## src/rtl/data_bus_arbiter.sv

```systemverilog
// Two-master round-robin arbiter that runs one data_bus access at a time.
// The winner's payload is latched, driven for ACCESS_CYCLES cycles, then the response is returned with a one-cycle ack.
module data_bus_arbiter #(
    parameter int unsigned ACCESS_CYCLES = 1
) (
    input  logic        clk,
    input  logic        rst_n,
    input  logic        m0_req,
    input  logic        m0_rw,
    input  logic [1:0]  m0_len,
    input  logic [31:0] m0_addr,
    input  logic [31:0] m0_wdata,
    output logic        m0_ack,
    output logic [31:0] m0_rdata,
    output logic        m0_err,
    input  logic        m1_req,
    input  logic        m1_rw,
    input  logic [1:0]  m1_len,
    input  logic [31:0] m1_addr,
    input  logic [31:0] m1_wdata,
    output logic        m1_ack,
    output logic [31:0] m1_rdata,
    output logic        m1_err,
    output logic        bus_rw,
    output logic [1:0]  bus_len,
    output logic [31:0] bus_addr,
    output logic [31:0] bus_write,
    input  logic [31:0] bus_read,
    input  logic        bus_exception,
    output logic        busy
);
    localparam int unsigned ADDR_W = 32;
    localparam int unsigned DATA_W = 32;
    localparam int unsigned LEN_W  = 2;
    localparam int unsigned CNT_W  = 4;

    typedef enum logic [1:0] {
        ST_IDLE   = 2'd0,
        ST_ACCESS = 2'd1,
        ST_RESP   = 2'd2
    } state_t;

    typedef struct packed {
        logic              rw;
        logic [LEN_W-1:0]  len;
        logic [ADDR_W-1:0] addr;
        logic [DATA_W-1:0] wdata;
    } payload_t;

    state_t            state_q, state_d;
    logic [CNT_W-1:0]  cnt_q, cnt_d;
    logic              last_grant_q, last_grant_d;
    logic              grant_q, grant_d;
    payload_t          bus_q, bus_d;
    logic [DATA_W-1:0] resp_q, resp_d;
    logic              err_q, err_d;
    logic              ack0_q, ack0_d;
    logic              ack1_q, ack1_d;
    logic              busy_q, busy_d;

    payload_t          m0_pl_c, m1_pl_c;
    logic              pick_m1_c;

    assign m0_pl_c = {m0_rw, m0_len, m0_addr, m0_wdata};
    assign m1_pl_c = {m1_rw, m1_len, m1_addr, m1_wdata};

    // On contention the port that did not win last time gets the bus.
    assign pick_m1_c = m1_req & (~m0_req | ~last_grant_q);

    // Next-state and registered-output logic; bus_q holds the payload only while in ACCESS.
    always_comb begin
        state_d      = state_q;
        cnt_d        = cnt_q;
        last_grant_d = last_grant_q;
        grant_d      = grant_q;
        bus_d        = bus_q;
        resp_d       = resp_q;
        err_d        = err_q;
        ack0_d       = 1'b0;
        ack1_d       = 1'b0;
        busy_d       = busy_q;

        case (state_q)
            ST_IDLE: begin
                if (m0_req || m1_req) begin
                    grant_d = pick_m1_c;
                    bus_d   = pick_m1_c ? m1_pl_c : m0_pl_c;
                    cnt_d   = CNT_W'(ACCESS_CYCLES - 1);
                    busy_d  = 1'b1;
                    state_d = ST_ACCESS;
                end
            end
            ST_ACCESS: begin
                if (cnt_q == '0) begin
                    resp_d  = bus_q.rw ? '0 : bus_read;
                    err_d   = bus_exception;
                    bus_d   = '0;
                    ack0_d  = ~grant_q;
                    ack1_d  = grant_q;
                    state_d = ST_RESP;
                end else begin
                    cnt_d = cnt_q - CNT_W'(1);
                end
            end
            ST_RESP: begin
                last_grant_d = grant_q;
                busy_d       = 1'b0;
                state_d      = ST_IDLE;
            end
            default: begin
                bus_d   = '0;
                busy_d  = 1'b0;
                state_d = ST_IDLE;
            end
        endcase
    end

    always_ff @(posedge clk or negedge rst_n) begin
        if (!rst_n) begin
            state_q      <= ST_IDLE;
            cnt_q        <= '0;
            last_grant_q <= 1'b1;
            grant_q      <= 1'b0;
            bus_q        <= '0;
            resp_q       <= '0;
            err_q        <= 1'b0;
            ack0_q       <= 1'b0;
            ack1_q       <= 1'b0;
            busy_q       <= 1'b0;
        end else begin
            state_q      <= state_d;
            cnt_q        <= cnt_d;
            last_grant_q <= last_grant_d;
            grant_q      <= grant_d;
            bus_q        <= bus_d;
            resp_q       <= resp_d;
            err_q        <= err_d;
            ack0_q       <= ack0_d;
            ack1_q       <= ack1_d;
            busy_q       <= busy_d;
        end
    end

    assign m0_ack    = ack0_q;
    assign m1_ack    = ack1_q;
    assign m0_rdata  = resp_q;
    assign m1_rdata  = resp_q;
    assign m0_err    = err_q;
    assign m1_err    = err_q;
    assign bus_rw    = bus_q.rw;
    assign bus_len   = bus_q.len;
    assign bus_addr  = bus_q.addr;
    assign bus_write = bus_q.wdata;
    assign busy      = busy_q;

endmodule

```

## config.mk

```make
export PLATFORM = asap7
export DESIGN_NAME = data_bus_arbiter
export DESIGN_NICKNAME = d
export VERILOG_FILES = /design/src/rtl/data_bus_arbiter.sv
export SDC_FILE = /design/constraint.sdc
export NUM_CORES = 1
export LEC_CHECK = 0
export BUFFER_PORTS_ARGS = -buffer_cell BUFx2_ASAP7_75t_R
export CAP_MARGIN = 40
export CORE_MARGIN = 1
export CORE_UTILIZATION = 40
export CORNER = BC
export CTS_BUF_LIST = BUFx8_ASAP7_75t_R
export DETAILED_ROUTE_END_ITERATION = 10
export HOLD_SLACK_MARGIN = 10.0
export PLACE_DENSITY = 0.8
export SLEW_MARGIN = 25
export SYNTH_ARGS = -nofsm -noshare
export SYNTH_HDL_FRONTEND = slang
export SYNTH_SLANG_ARGS = --single-unit
export TNS_END_PERCENT = 1
```

## constraint.sdc

```tcl
# times in ps, capacitances in fF
create_clock -name clk -period 395 [get_ports clk]
set_input_delay 59.25 -clock clk [delete_from_list [all_inputs] [get_ports clk]]
set_output_delay 59.25 -clock clk [all_outputs]
set_load 1 [all_outputs]
```

# ---- After elaboration in Yosys (flattened, before gate mapping)
# Index checks and enable logic that the tools add are counted.
dict set report word_totals {
  latchBits 0
  ram_bits 0
  n_memories 0
  mem_bits_ro 0
  out_inout_bits 136
  reg_bits 111
}
dict set report classes {
  reduce_logical 10
  muxes 17
  eq_ne 5
  div 0
  n_bitwise 7
  addsub 1
  shifts 0
  n_mul 0
  magnitude_cmp 0
}
# op n
set ops {}
lappend ops {{$mux W67} 3}
lappend ops {{$pmux W67 S3} 1}
lappend ops {{$mux W32} 1}
lappend ops {{$mux W4} 2}
lappend ops {{$pmux W4 S2} 1}
lappend ops {{$reduce_and A2 Y1} 4}
lappend ops {{$ne A2 B2 Y1 const B} 3}
lappend ops {{$reduce_and A3 Y1} 2}
lappend ops {{$mux W1} 5}
lappend ops {{$not A1 Y1} 5}
lappend ops {{$logic_not A4 Y1} 1}
lappend ops {{$mux W2} 2}
lappend ops {{$pmux W2 S2} 1}
lappend ops {{$sub A4 B1 Y4 const B} 1}
lappend ops {{$eq A2 B1 Y1 const B} 1}
lappend ops {{$eq A2 B2 Y1 const B} 1}
lappend ops {{$logic_not A2 Y1} 1}
lappend ops {{$pmux W1 S2} 1}
lappend ops {{$reduce_bool A2 Y1} 1}
lappend ops {{$and A1 B1 Y1} 1}
lappend ops {{$logic_or A1 B1 Y1} 1}
lappend ops {{$or A1 B1 Y1} 1}

# ---- Logic depth before layout (Yosys ltp)
# Gate-level depths: netlist of run 1.
dict set report logic_depth {
  word_depth 6
  mapped_depth 8
  depth_no_buf 4
}

# ---- Worst setup path after synthesis of run 1
# OpenSTA, ideal clock, no wires.
dict set report synth_timing {
  kind {input to register}
  from {input m1_req}
  to {register bus_q, in the netlist bus_write[10]}
  arrival_time_ps 181.8
  path_slack_ps 208.0
  n_path_buf 3
  path_stages 6
  setup_time_ps 5.3
  cell_sequence {BUFx2 BUFx2 BUFx2 OA211x2 AO21x1 AO22x2}
}
dict set report synth_via {
  elab_chain_cells 4
  elab_cells_between_ends 7
  classes_between {eq/ne (1); mux (3); bitwise (1); reduce/logical (2)}
}
# element line_no
set synth_rtl {}
lappend synth_rtl {{from (decl)} 16} ;# input logic m1_req,
lappend synth_rtl {{$and A1 B1 Y1} 68} ;# assign pick_m1_c = m1_req & (~m0_req | ~last_grant_q);
lappend synth_rtl {{$mux W67} 87} ;# bus_d = pick_m1_c ? m1_pl_c : m0_pl_c;
lappend synth_rtl {{$mux W67} 85} ;# if (m0_req || m1_req) begin
lappend synth_rtl {{$pmux W67 S3} 83} ;# case (state_q)
lappend synth_rtl {{to (signal assigned)} 135} ;# bus_q <= bus_d;
lappend synth_rtl {{to (decl)} 54} ;# payload_t bus_q, bus_d;
# Parallel ways exist; a longest one is shown, timed or not. The select of a mux whose other input is x is not followed.
# A chain may end at the register's enable or synchronous reset.

# ---- Worst setup path in the final report of run 1
dict set report layout_timing {
  from {register cnt_q[0]}
  to {register bus_q, in the netlist bus_write[17]}
}
dict set report layout_via {
  elab_chain_cells 3
}
# element line_no
set layout_rtl {}
lappend layout_rtl {{from (decl)} 51} ;# logic [CNT_W-1:0] cnt_q, cnt_d;
lappend layout_rtl {{from (signal assigned)} 132} ;# cnt_q <= cnt_d;
lappend layout_rtl {{$logic_not A4 Y1} 94} ;# if (cnt_q == '0) begin
lappend layout_rtl {{$ne A2 B2 Y1 (no line)} -}
lappend layout_rtl {{$reduce_and A3 Y1 (no line)} -}
# No other way between the ends.

==> results.yml, run 1 <==
finish:
  instances_no_fill: 1068
  drive_gt1_frac: 0.4917
  fill_cells: 1132
  final_common_cell: "BUFx2"
  areaGrowthSynthToFinish_pct: 31.17
  antenna_cells: 0
  nets: 1126
  fin_area_um2: 113.3
  final_cell_mix: "BUFx2, INVx1, DFFASRHQNx1, TIEHIx1, AO21x1"
min_path:
  holdPathStages: 3
  hold_path.class: "input port to register"
synthesis:
  ys_seq_area_frac: 0.4871
  syn_area_um2: 86.39
  synth_top_area_share: 0.4871
  synth-simple-area-share: 0.01806
  avgSynthCellArea_um2: 0.1414
  synth-compound-area-share: 0.3548
  synth-seq-cells: 111
  synth-xor-area-share: 0
  synth_cells: 611
  ys_top_cells_by_area: "DFFASRHQNx1, AO21x1, OA211x2"
  ys_warn_count: 1
  synth_cell_type_count: 26
  yosys.area.top_type: "DFFASRHQNx1"
  synthAdderAreaFrac: 0
  synth_comb_area_leader: "compound AO/OA/AOI/OAI gates"
status:
  outcome: "complete, no violations"
clock_tree:
  postCtsHoldBufs: 0
  cts_made_buffers: 9
  cts_setup_buffers: 0
  cts.htree.levels: 3
  cts_tree: "done"
  path_clk_slew_ps: 18
  cts_resized: 0
  clk_latency_ps: 43
  clk_path_buf_depth: 2
  cts_sinks: 111
  cts-root-buf: "BUFx8"
place:
  placedCellCount: 1052
  place_area_um2: 110.3
  dpl.hpwl_mm: 1.670
  place_ws_ps: 124.3
  gp_congestion: 0.5564
  port_buffers: 306
grt:
  track_usage: 0.09503
  overflow: 0
  grt_max_degree: 70
  grt_pass1_vias: 6739
  grt_pass1_wl_mm: 3.437
timing:
  grt_setup_unrepaired: "false"
  worst_hold_slack_ps: 36.42
  fin_crit_ps: 271.3
  setup_viol: 0
  report.final.slew_viol_count: 0
  hold_violations: 0
  period_share: 0.6867
  worst_slack_ps: 123.7
  fin_tns_setup_ps: 0
  clock.fmax_ghz: 3.687
  slew_headroom: 0.3091
  fin_worst_skew_ps: 3.357
  tightest_slew_ps: 221.1
floorplanning:
  core_um2: 213.4
  die_h_um: 16.70
  die_area_um2: 278.7
  initial_core_util: 0.4049
  fp.dieW_um: 16.70
  io-pin-count: 307
  core.rowCount: 54
setup_path:
  path_class: "register to register"
  critPathRequiredTime_ps: 425
  arrival_ps: 301
  r2r_cells: 4
  end_kind: "register"
  crit_fanout: 67
  setup.worst_path.start_class: "register"
pwr:
  p_per_area_mw_per_mm2: 20750
  peakVddDrop_uv: 5764
  power_leakage_nw: 49.46
routing:
  drc: 0
  dr_total_vias: 7228
  vias_per_cell: 6.768
  ant_nets: 0
  totalWireLength_mm: 2.269
  drt_iter0_markers: 160
  drtPass1Iterations: 4
  wl_per_cell_um: 2.125
job:
  cap_violations: 0
## logic make-up after synthesis
logic type | after synthesis
compound gates | 280
buf+inv | 203
flops | 111
simple gates | 16
other cells | 1
## synthesized netlist by cell type
cell type	n
AND2x2	2
AND3x1	3
AO21x1	101
AO21x2	1
AO22x1	37
AO22x2	30
AO32x1	2
AOI211x1	1
BUFx2	80
BUFx3	5
BUFx6f	6
DFFASRHQNx1	111
INVx1	111
INVx2	1
NAND2x1	2
NAND3x1	1
NOR2x1	3
OA211x2	68
OA21x2	36
OAI21x1	4
OR2x2	1
OR2x4	1
OR3x2	1
OR4x1	1
OR4x2	1
TIEHIx1	1
## registers in the layout, indices dropped and copies added, names as in the netlist
name          cells
bus_rw            1
last_grant_q      1
state_q           2
bus_write        32
bus_addr         32
m0_err            1
bus_len           2
busy              1
m1_ack            1
cnt_q             4
m0_ack            1
grant_q           1
m0_rdata         32
## layout make-up
cell class              count  area [um^2]  area share
clock inverters             7        1.414     0.01248
flip-flops and latches    111        42.08      0.3713
repair buffers            314        23.12      0.2041
clock buffers               9        1.575     0.01390
well taps                 108        3.149     0.02779
inverters                 112        4.913     0.04336
multi-input cells         296        32.21      0.2842
tie cells                 111        4.855     0.04285
## critical path: stages, from the launching register on
cell,delay [ps]
DFFASRHQNx1,63
NAND3x1,21
OA211x2,31
AO21x2,47
AO22x2,42
## path summary, 6_finish.rpt
| path | startpoint | to | slack (ps) |
|---|---|---|---|
| max in group asynchronous | rst_n | bus_write[15]$_DFFE_PN0P_ | 249 |
| max reg2reg | cnt_q[0]$_DFFE_PN0P_ | bus_write[17]$_DFFE_PN0P_ | 124 |
| min in group asynchronous | rst_n | bus_write[23]$_DFFE_PN0P_ | 37 |
| min reg2reg | cnt_q[3]$_DFFE_PN0P_ | cnt_q[3]$_DFFE_PN0P_ | 38 |
| max | cnt_q[0]$_DFFE_PN0P_ | bus_write[17]$_DFFE_PN0P_ | 124 |
| min | bus_read[22] | m0_rdata[22]$_DFFE_PN0P_ | 36 |
## where the power goes
part	switching, mW	internal (mW)
Sequential	0.0781	0.717
Clock	0.166	0.120
Combinational	0.627	0.643
Total	0.871	1.48
## layer usage
metal / GRT usage / wire length (um) / share of wire
M7: 0 / 0 / 0
M6: 0 / 0 / 0
M5: 0.04686 / 162 / 0.071
M4: 0.04761 / 321 / 0.14
M3: 0.1712 / 979 / 0.43
M2: 0.2075 / 806 / 0.36
## stage by stage
step,util,power (mW)
finish,0.5311,2.351
floorplan,-,1.791
global route,0.5311,2.441
detailed placement,0.5171,2.082
CTS,0.5311,2.366
global placement,0.5171,2.066
No activity file was read; power rests on OpenSTA's default activity.
==> inputs of run 2 (changes only) <==
==> constraint.sdc (replaced) <==
# times in ps, capacitances in fF
create_clock -name clk -period 250 [get_ports clk]
set_input_delay 37.5 -clock clk [delete_from_list [all_inputs] [get_ports clk]]
set_output_delay 37.5 -clock clk [all_outputs]
set_load 1 [all_outputs]
==> run 2 against run 1 <==
Clock skew fell by 0.80 ps. Critical path depth fell by 1. Via count rose by 1.8%. Utilization rose by 0.61 points. Clock power rose by 51%. Critical path type unchanged.
==> results.yml, run 2 (synthesis results as in run 1) <==
clock_tree:
  clk_path_buf_depth: 2
  cts.htree.levels: 3
  cts-root-buf: "BUFx8"
  path_clk_slew_ps: 17
  cts_tree: "done"
  cts_sinks: 111
  cts_setup_buffers: 0
  clk_latency_ps: 42
  cts_made_buffers: 9
pwr:
  power_leakage_nw: 50.63
  p_per_area_mw_per_mm2: 32900
  peakVddDrop_uv: 9276
  power_mw: 3.771
timing:
  setup_viol: 0
  fin_tns_setup_ps: 0
  tightest_slew_ps: 179.7
  fin_crit_ps: 234.6
  fin_worst_skew_ps: 2.555
  slew_headroom: 0.4383
  hold_violations: 0
  clock.fmax_ghz: 4.262
  period_share: 0.9386
  report.final.slew_viol_count: 0
  grt_setup_unrepaired: "false"
finish:
  antenna_cells: 0
  areaGrowthSynthToFinish_pct: 32.68
  nets: 1138
  final_cell_mix: "BUFx2, INVx1, DFFASRHQNx1, TIEHIx1, AO21x1"
  drive_gt1_frac: 0.4979
  final_common_cell: "BUFx2"
floorplanning:
  initial_core_util: 0.4049
  core.rowCount: 54
  core_um2: 213.4
  io-pin-count: 307
  fp.dieW_um: 16.70
  die_h_um: 16.70
  die_area_um2: 278.7
setup_path:
  setup.worst_path.start_class: "register"
  path_class: "register to register"
  cp-startpoint: "state_q[1]$_DFFE_PN0P_"
  arrival_ps: 272
  r2r_cells: 3
  critPathRequiredTime_ps: 287
  reg2reg_from: "state_q[1]$_DFFE_PN0P_"
  end_kind: "register"
  crit_fanout: 68
routing:
  dr_total_vias: 7361
  vias_per_cell: 6.816
  ant_nets: 0
  totalWireLength_mm: 2.312
  drtPass1Iterations: 4
  wl_per_cell_um: 2.141
  drc: 0
  drt_iter0_markers: 153
grt:
  track_usage: 0.09763
  grt_max_degree: 69
  overflow: 0
  grt_pass1_vias: 6865
  grt_pass1_wl_mm: 3.527
status:
  outcome: "complete, no violations"
job:
  cap_violations: 0
min_path:
  hold_path.class: "input port to async pin"
place:
  port_buffers: 306
  dpl.hpwl_mm: 1.735
  gp_congestion: 0.5560
## run 2: changes by cell type in the layout (fill, tap and decap cells not counted)
cell          before  now
BUFx6f             2    9
BUFx3              6   10
CKINVDCx5p33       0    2
CKINVDCx6p67       3    1
INVx2              1    3
INVx5              2    0
BUFx2            306  307
## run 2: report_power, final
part | total [mW] | switching [mW] | internal, mW
combinational | 2.09 | 1.03 | 1.06
clock | 0.432 | 0.249 | 0.183
sequential | 1.25 | 0.117 | 1.13
## run 2: worst max-delay path, stage by stage, from the launching register on
cell and delay (ps):
DFFASRHQNx1 60, OA211x2 46, BUFx6f 21, AO22x2 48
## run 2: routing by layer
metal,part of all wire,track usage,up-vias,wire length [um]
M1,-,-,2662,-
M3,0.46,0.1830,640,1059
M2,0.34,0.2113,3893,775
M5,0.057,0.03659,2,131
M4,0.15,0.05249,164,346
M6,0,0,0,0
M7,0,0,-,0
## run 2: what timing repair did
action | in CTS | in global routing
resized for setup | 0 | 0
hold buffers | 1 | 0
hold endpoints to repair | 15 | 0
## run 2: area by class of cell
type                       count  area [um^2]
multi-input combinational    296        32.21
sequential                   111        42.08
clock inverter                 7        1.268
timing repair buffer         326        24.57
clock buffer                   9        1.575
fill                        1107        98.75
tie                          111        4.855
tap                          108        3.149
inverter                     112        4.913
## run 2: path summary, 6_finish.rpt
kind / to / slack (ps)
min in group clk: m0_rdata[29]$_DFFE_PN0P_ / 15
worst max register to register: bus_write[21]$_DFFE_PN0P_ / 15
worst max-delay path: bus_write[21]$_DFFE_PN0P_ / 15
worst min-delay path: bus_write[23]$_DFFE_PN0P_ / 12
max in group asynchronous: bus_addr[17]$_DFFE_PN0P_ / 164
worst min register to register: cnt_q[3]$_DFFE_PN0P_ / 37
## run 2: per-stage QoR
step                cells  utilization  hold WS [ps]  instance area, um^2  setup slack [ps]
CTS                  1080       0.5372         11.22                114.6             44.10
detailed placement   1063       0.5235         37.37                111.7             46.51
global route         1080       0.5372         10.92                114.6             34.75
floorplan             721            -         11.71                91.20             65.52
finish               1080       0.5372         11.64                114.6             15.36
global placement     1063       0.5235         37.15                111.7             49.40
==> inputs of run 3 (changes only) <==
--- a/config.mk
+++ b/config.mk
@@ -5,6 +5,7 @@
 export SDC_FILE = /design/constraint.sdc
 export NUM_CORES = 1
 export LEC_CHECK = 0
+export ABC_AREA = 1
 export BUFFER_PORTS_ARGS = -buffer_cell BUFx2_ASAP7_75t_R
 export CAP_MARGIN = 40
 export CORE_MARGIN = 1
@@ -13,7 +14,7 @@
 export CTS_BUF_LIST = BUFx8_ASAP7_75t_R
 export DETAILED_ROUTE_END_ITERATION = 10
 export HOLD_SLACK_MARGIN = 10.0
-export PLACE_DENSITY = 0.8
+export PLACE_DENSITY = 0.77
 export SLEW_MARGIN = 25
 export SYNTH_ARGS = -nofsm -noshare
 export SYNTH_HDL_FRONTEND = slang
==> run 3 against run 2 <==
Critical path type unchanged. Via count is 11% higher. Hold slack better by 0.28 ps. Critical path depth rose by 2. Utilization is 0.97 points lower. Sequential share of layout area decreased by 6.6 points. Clock skew is essentially flat. Clock power increased by 2%. Critical endpoint is now bus_write[16]$_DFFE_PN0P_. Synthesized area rose by 25%.
==> results.yml, run 3 <==
grt:
  grt_max_degree: 66
  track_usage: 0.08794
  grt_pass1_vias: 7888
  grt_pass1_wl_mm: 3.933
  overflow: 0
finish:
  instances_no_fill: 1437
  nets: 1483
  final_common_cell: "BUFx2"
  final_cell_mix: "BUFx2, INVx1, NAND2x1"
  drive_gt1_frac: 0.2908
  areaGrowthSynthToFinish_pct: 29.60
  antenna_cells: 0
routing:
  wl_m4_um: 335
  vias_per_cell: 5.690
  totalWireLength_mm: 2.451
  wl_per_cell_um: 1.706
  dr_wl_m3_mm: 1.067
  drc: 0
  wl_m2_um: 938
  ant_nets: 0
  drt_iter0_markers: 137
  dr_total_vias: 8177
  drtPass1Iterations: 3
clock_tree:
  cts_setup_buffers: 0
  cts_resized: 0
  clk_path_buf_depth: 2
  cts-root-buf: "BUFx8"
  clk_latency_ps: 43
  path_clk_slew_ps: 17
  cts_made_buffers: 9
  postCtsHoldBufs: 34
  cts.htree.levels: 3
  cts_tree: "done"
  cts_sinks: 111
setup_path:
  worstReg2RegEnd: "bus_write[16]$_DFFE_PN0P_"
  crit_fanout: 43
  reg2reg_from: "state_q[1]$_DFFE_PN0P_"
  setup.worst_path.start_class: "register"
  arrival_ps: 267
  critPathRequiredTime_ps: 288
  end_kind: "register"
  r2r_cells: 5
  path_class: "register to register"
  r2r_slack_ps: 20
timing:
  grt_setup_unrepaired: "false"
  slew_headroom: 0.5226
  fin_worst_skew_ps: 2.582
  setup_viol: 0
  fin_tns_setup_ps: 0
  tightest_slew_ps: 152.8
  clock.fmax_ghz: 4.357
  fin_crit_ps: 229.5
  period_share: 0.9180
  hold_violations: 0
  report.final.slew_viol_count: 0
floorplanning:
  die_area_um2: 339.4
  die_h_um: 18.42
  core_um2: 265.1
  fp.dieW_um: 18.42
  io-pin-count: 307
  core.rowCount: 60
  initial_core_util: 0.4070
pwr:
  p_comb_frac: 0.607
  peakVddDrop_uv: 17960
  power_switching_mw: 1.902
  power_leakage_nw: 67.74
  switching_share: 0.4646
  p_seq_frac: 0.286
  intPower_mw: 2.192
  p_per_area_mw_per_mm2: 29280
  power.share.clock: 0.107
place:
  gp_congestion: 0.5318
  placedCellCount: 1387
  port_buffers: 306
  dpl.hpwl_mm: 1.930
synthesis:
  syn_area_um2: 107.9
  synthTopCellsByCount: "INVx1, NAND2x1, OAI21x1"
  synth_cells: 911
  ys_top_cells_by_area: "DFFASRHQNx1, NAND2x1, OAI21x1"
  ys_seq_area_frac: 0.3901
  synth_cell_type_count: 18
  yosys.area.top_type: "DFFASRHQNx1"
  synth_top_area_share: 0.3901
  ys_warn_count: 1
  ys_async_sr_fraction: 1.000
  synth-seq-cells: 111
  yosys.cell_count.top_type: "INVx1"
  ys.flop_type: "DFFASRHQNx1"
  avgSynthCellArea_um2: 0.1184
min_path:
  hold_path.class: "input port to async pin"
status:
  outcome: "complete, no violations"
job:
  cap_violations: 0
[run 3: worst max-delay path by stage]
stage	slack (ps)	cells after the start	from	endpoint
finish	20	5	state_q[1]$_DFFE_PN0P_	bus_write[16]$_DFFE_PN0P_
global route	8	5	state_q[1]$_DFFE_PN0P_	bus_write[16]$_DFFE_PN0P_
CTS	38	6	cnt_q[0]$_DFFE_PN0P_	bus_addr[28]$_DFFE_PN0P_
detailed placement	41	6	cnt_q[0]$_DFFE_PN0P_	bus_addr[24]$_DFFE_PN0P_
global placement	43	6	cnt_q[0]$_DFFE_PN0P_	bus_addr[24]$_DFFE_PN0P_
floorplan	75	7	cnt_q[1]$_DFFE_PN0P_	bus_addr[0]$_DFFE_PN0P_
[run 3: cell families (layout without fill, tap and decap cells)]
| kind of cell | count (synthesis) | in the layout | synth area share |
|---|---|---|---|
| buffers and inverters | 328 | 624 | 0.1619 |
| flip-flops | 111 | 111 | 0.3901 |
| AND/OR/NAND/NOR | 325 | 325 | 0.2906 |
| other | 1 | 111 | 0.0004055 |
| AO/OA/AOI/OAI | 146 | 146 | 0.1570 |
[run 3: area by class of cell]
class / instances / area (um^2)
Tap cell: 120 / 3.499
Clock inverter: 6 / 0.7290
Tie cell: 111 / 4.855
Timing Repair Buffer: 360 / 27.70
Fill cell: 1394 / 125.3
Inverter: 248 / 10.85
Clock buffer: 10 / 1.750
Multi-Input combinational cell: 471 / 48.35
Sequential cell: 111 / 42.08
[run 3: critical path, cell delays in order, from the launching register on]
cell and delay, ps:
DFFASRHQNx1 58, NAND2x1 22, NOR2x2 27, BUFx24 30, NAND3x1 40, NAND2x1 9
[run 3: power groups by stage]
stage,clock [mW],combinational [mW],sequential [mW]
2_1_floorplan,0,1.94,1.17
3_3_place_gp,0,2.46,1.18
3_5_place_dp,0,2.48,1.19
4_1_cts,0.449,2.50,1.17
5_1_grt,0.466,2.63,1.18
6_report,0.439,2.48,1.17
[run 3: layer usage]
layer,vias to the layer above,track usage
M3,537,0.1614
M7,-,0
M6,0,0
M5,2,0.02462
M2,4231,0.2035
M1,3281,-
M4,126,0.04631
[run 3: stage by stage]
stage / total power [mW] / hold slack (ps) / utilization / worst slack, ps / cell area [um^2]
after floorplan: 3.105 / 11.71 / - / 75.14 / 112.7
after global placement: 3.641 / 38.73 / 0.5087 / 43.17 / 134.9
after detailed placement: 3.672 / 38.88 / 0.5087 / 40.60 / 134.9
after CTS: 4.122 / 13.96 / 0.5274 / 37.57 / 139.8
after global routing: 4.279 / 11.89 / 0.5274 / 8.377 / 139.8
final: 4.093 / 11.92 / 0.5274 / 20.49 / 139.8
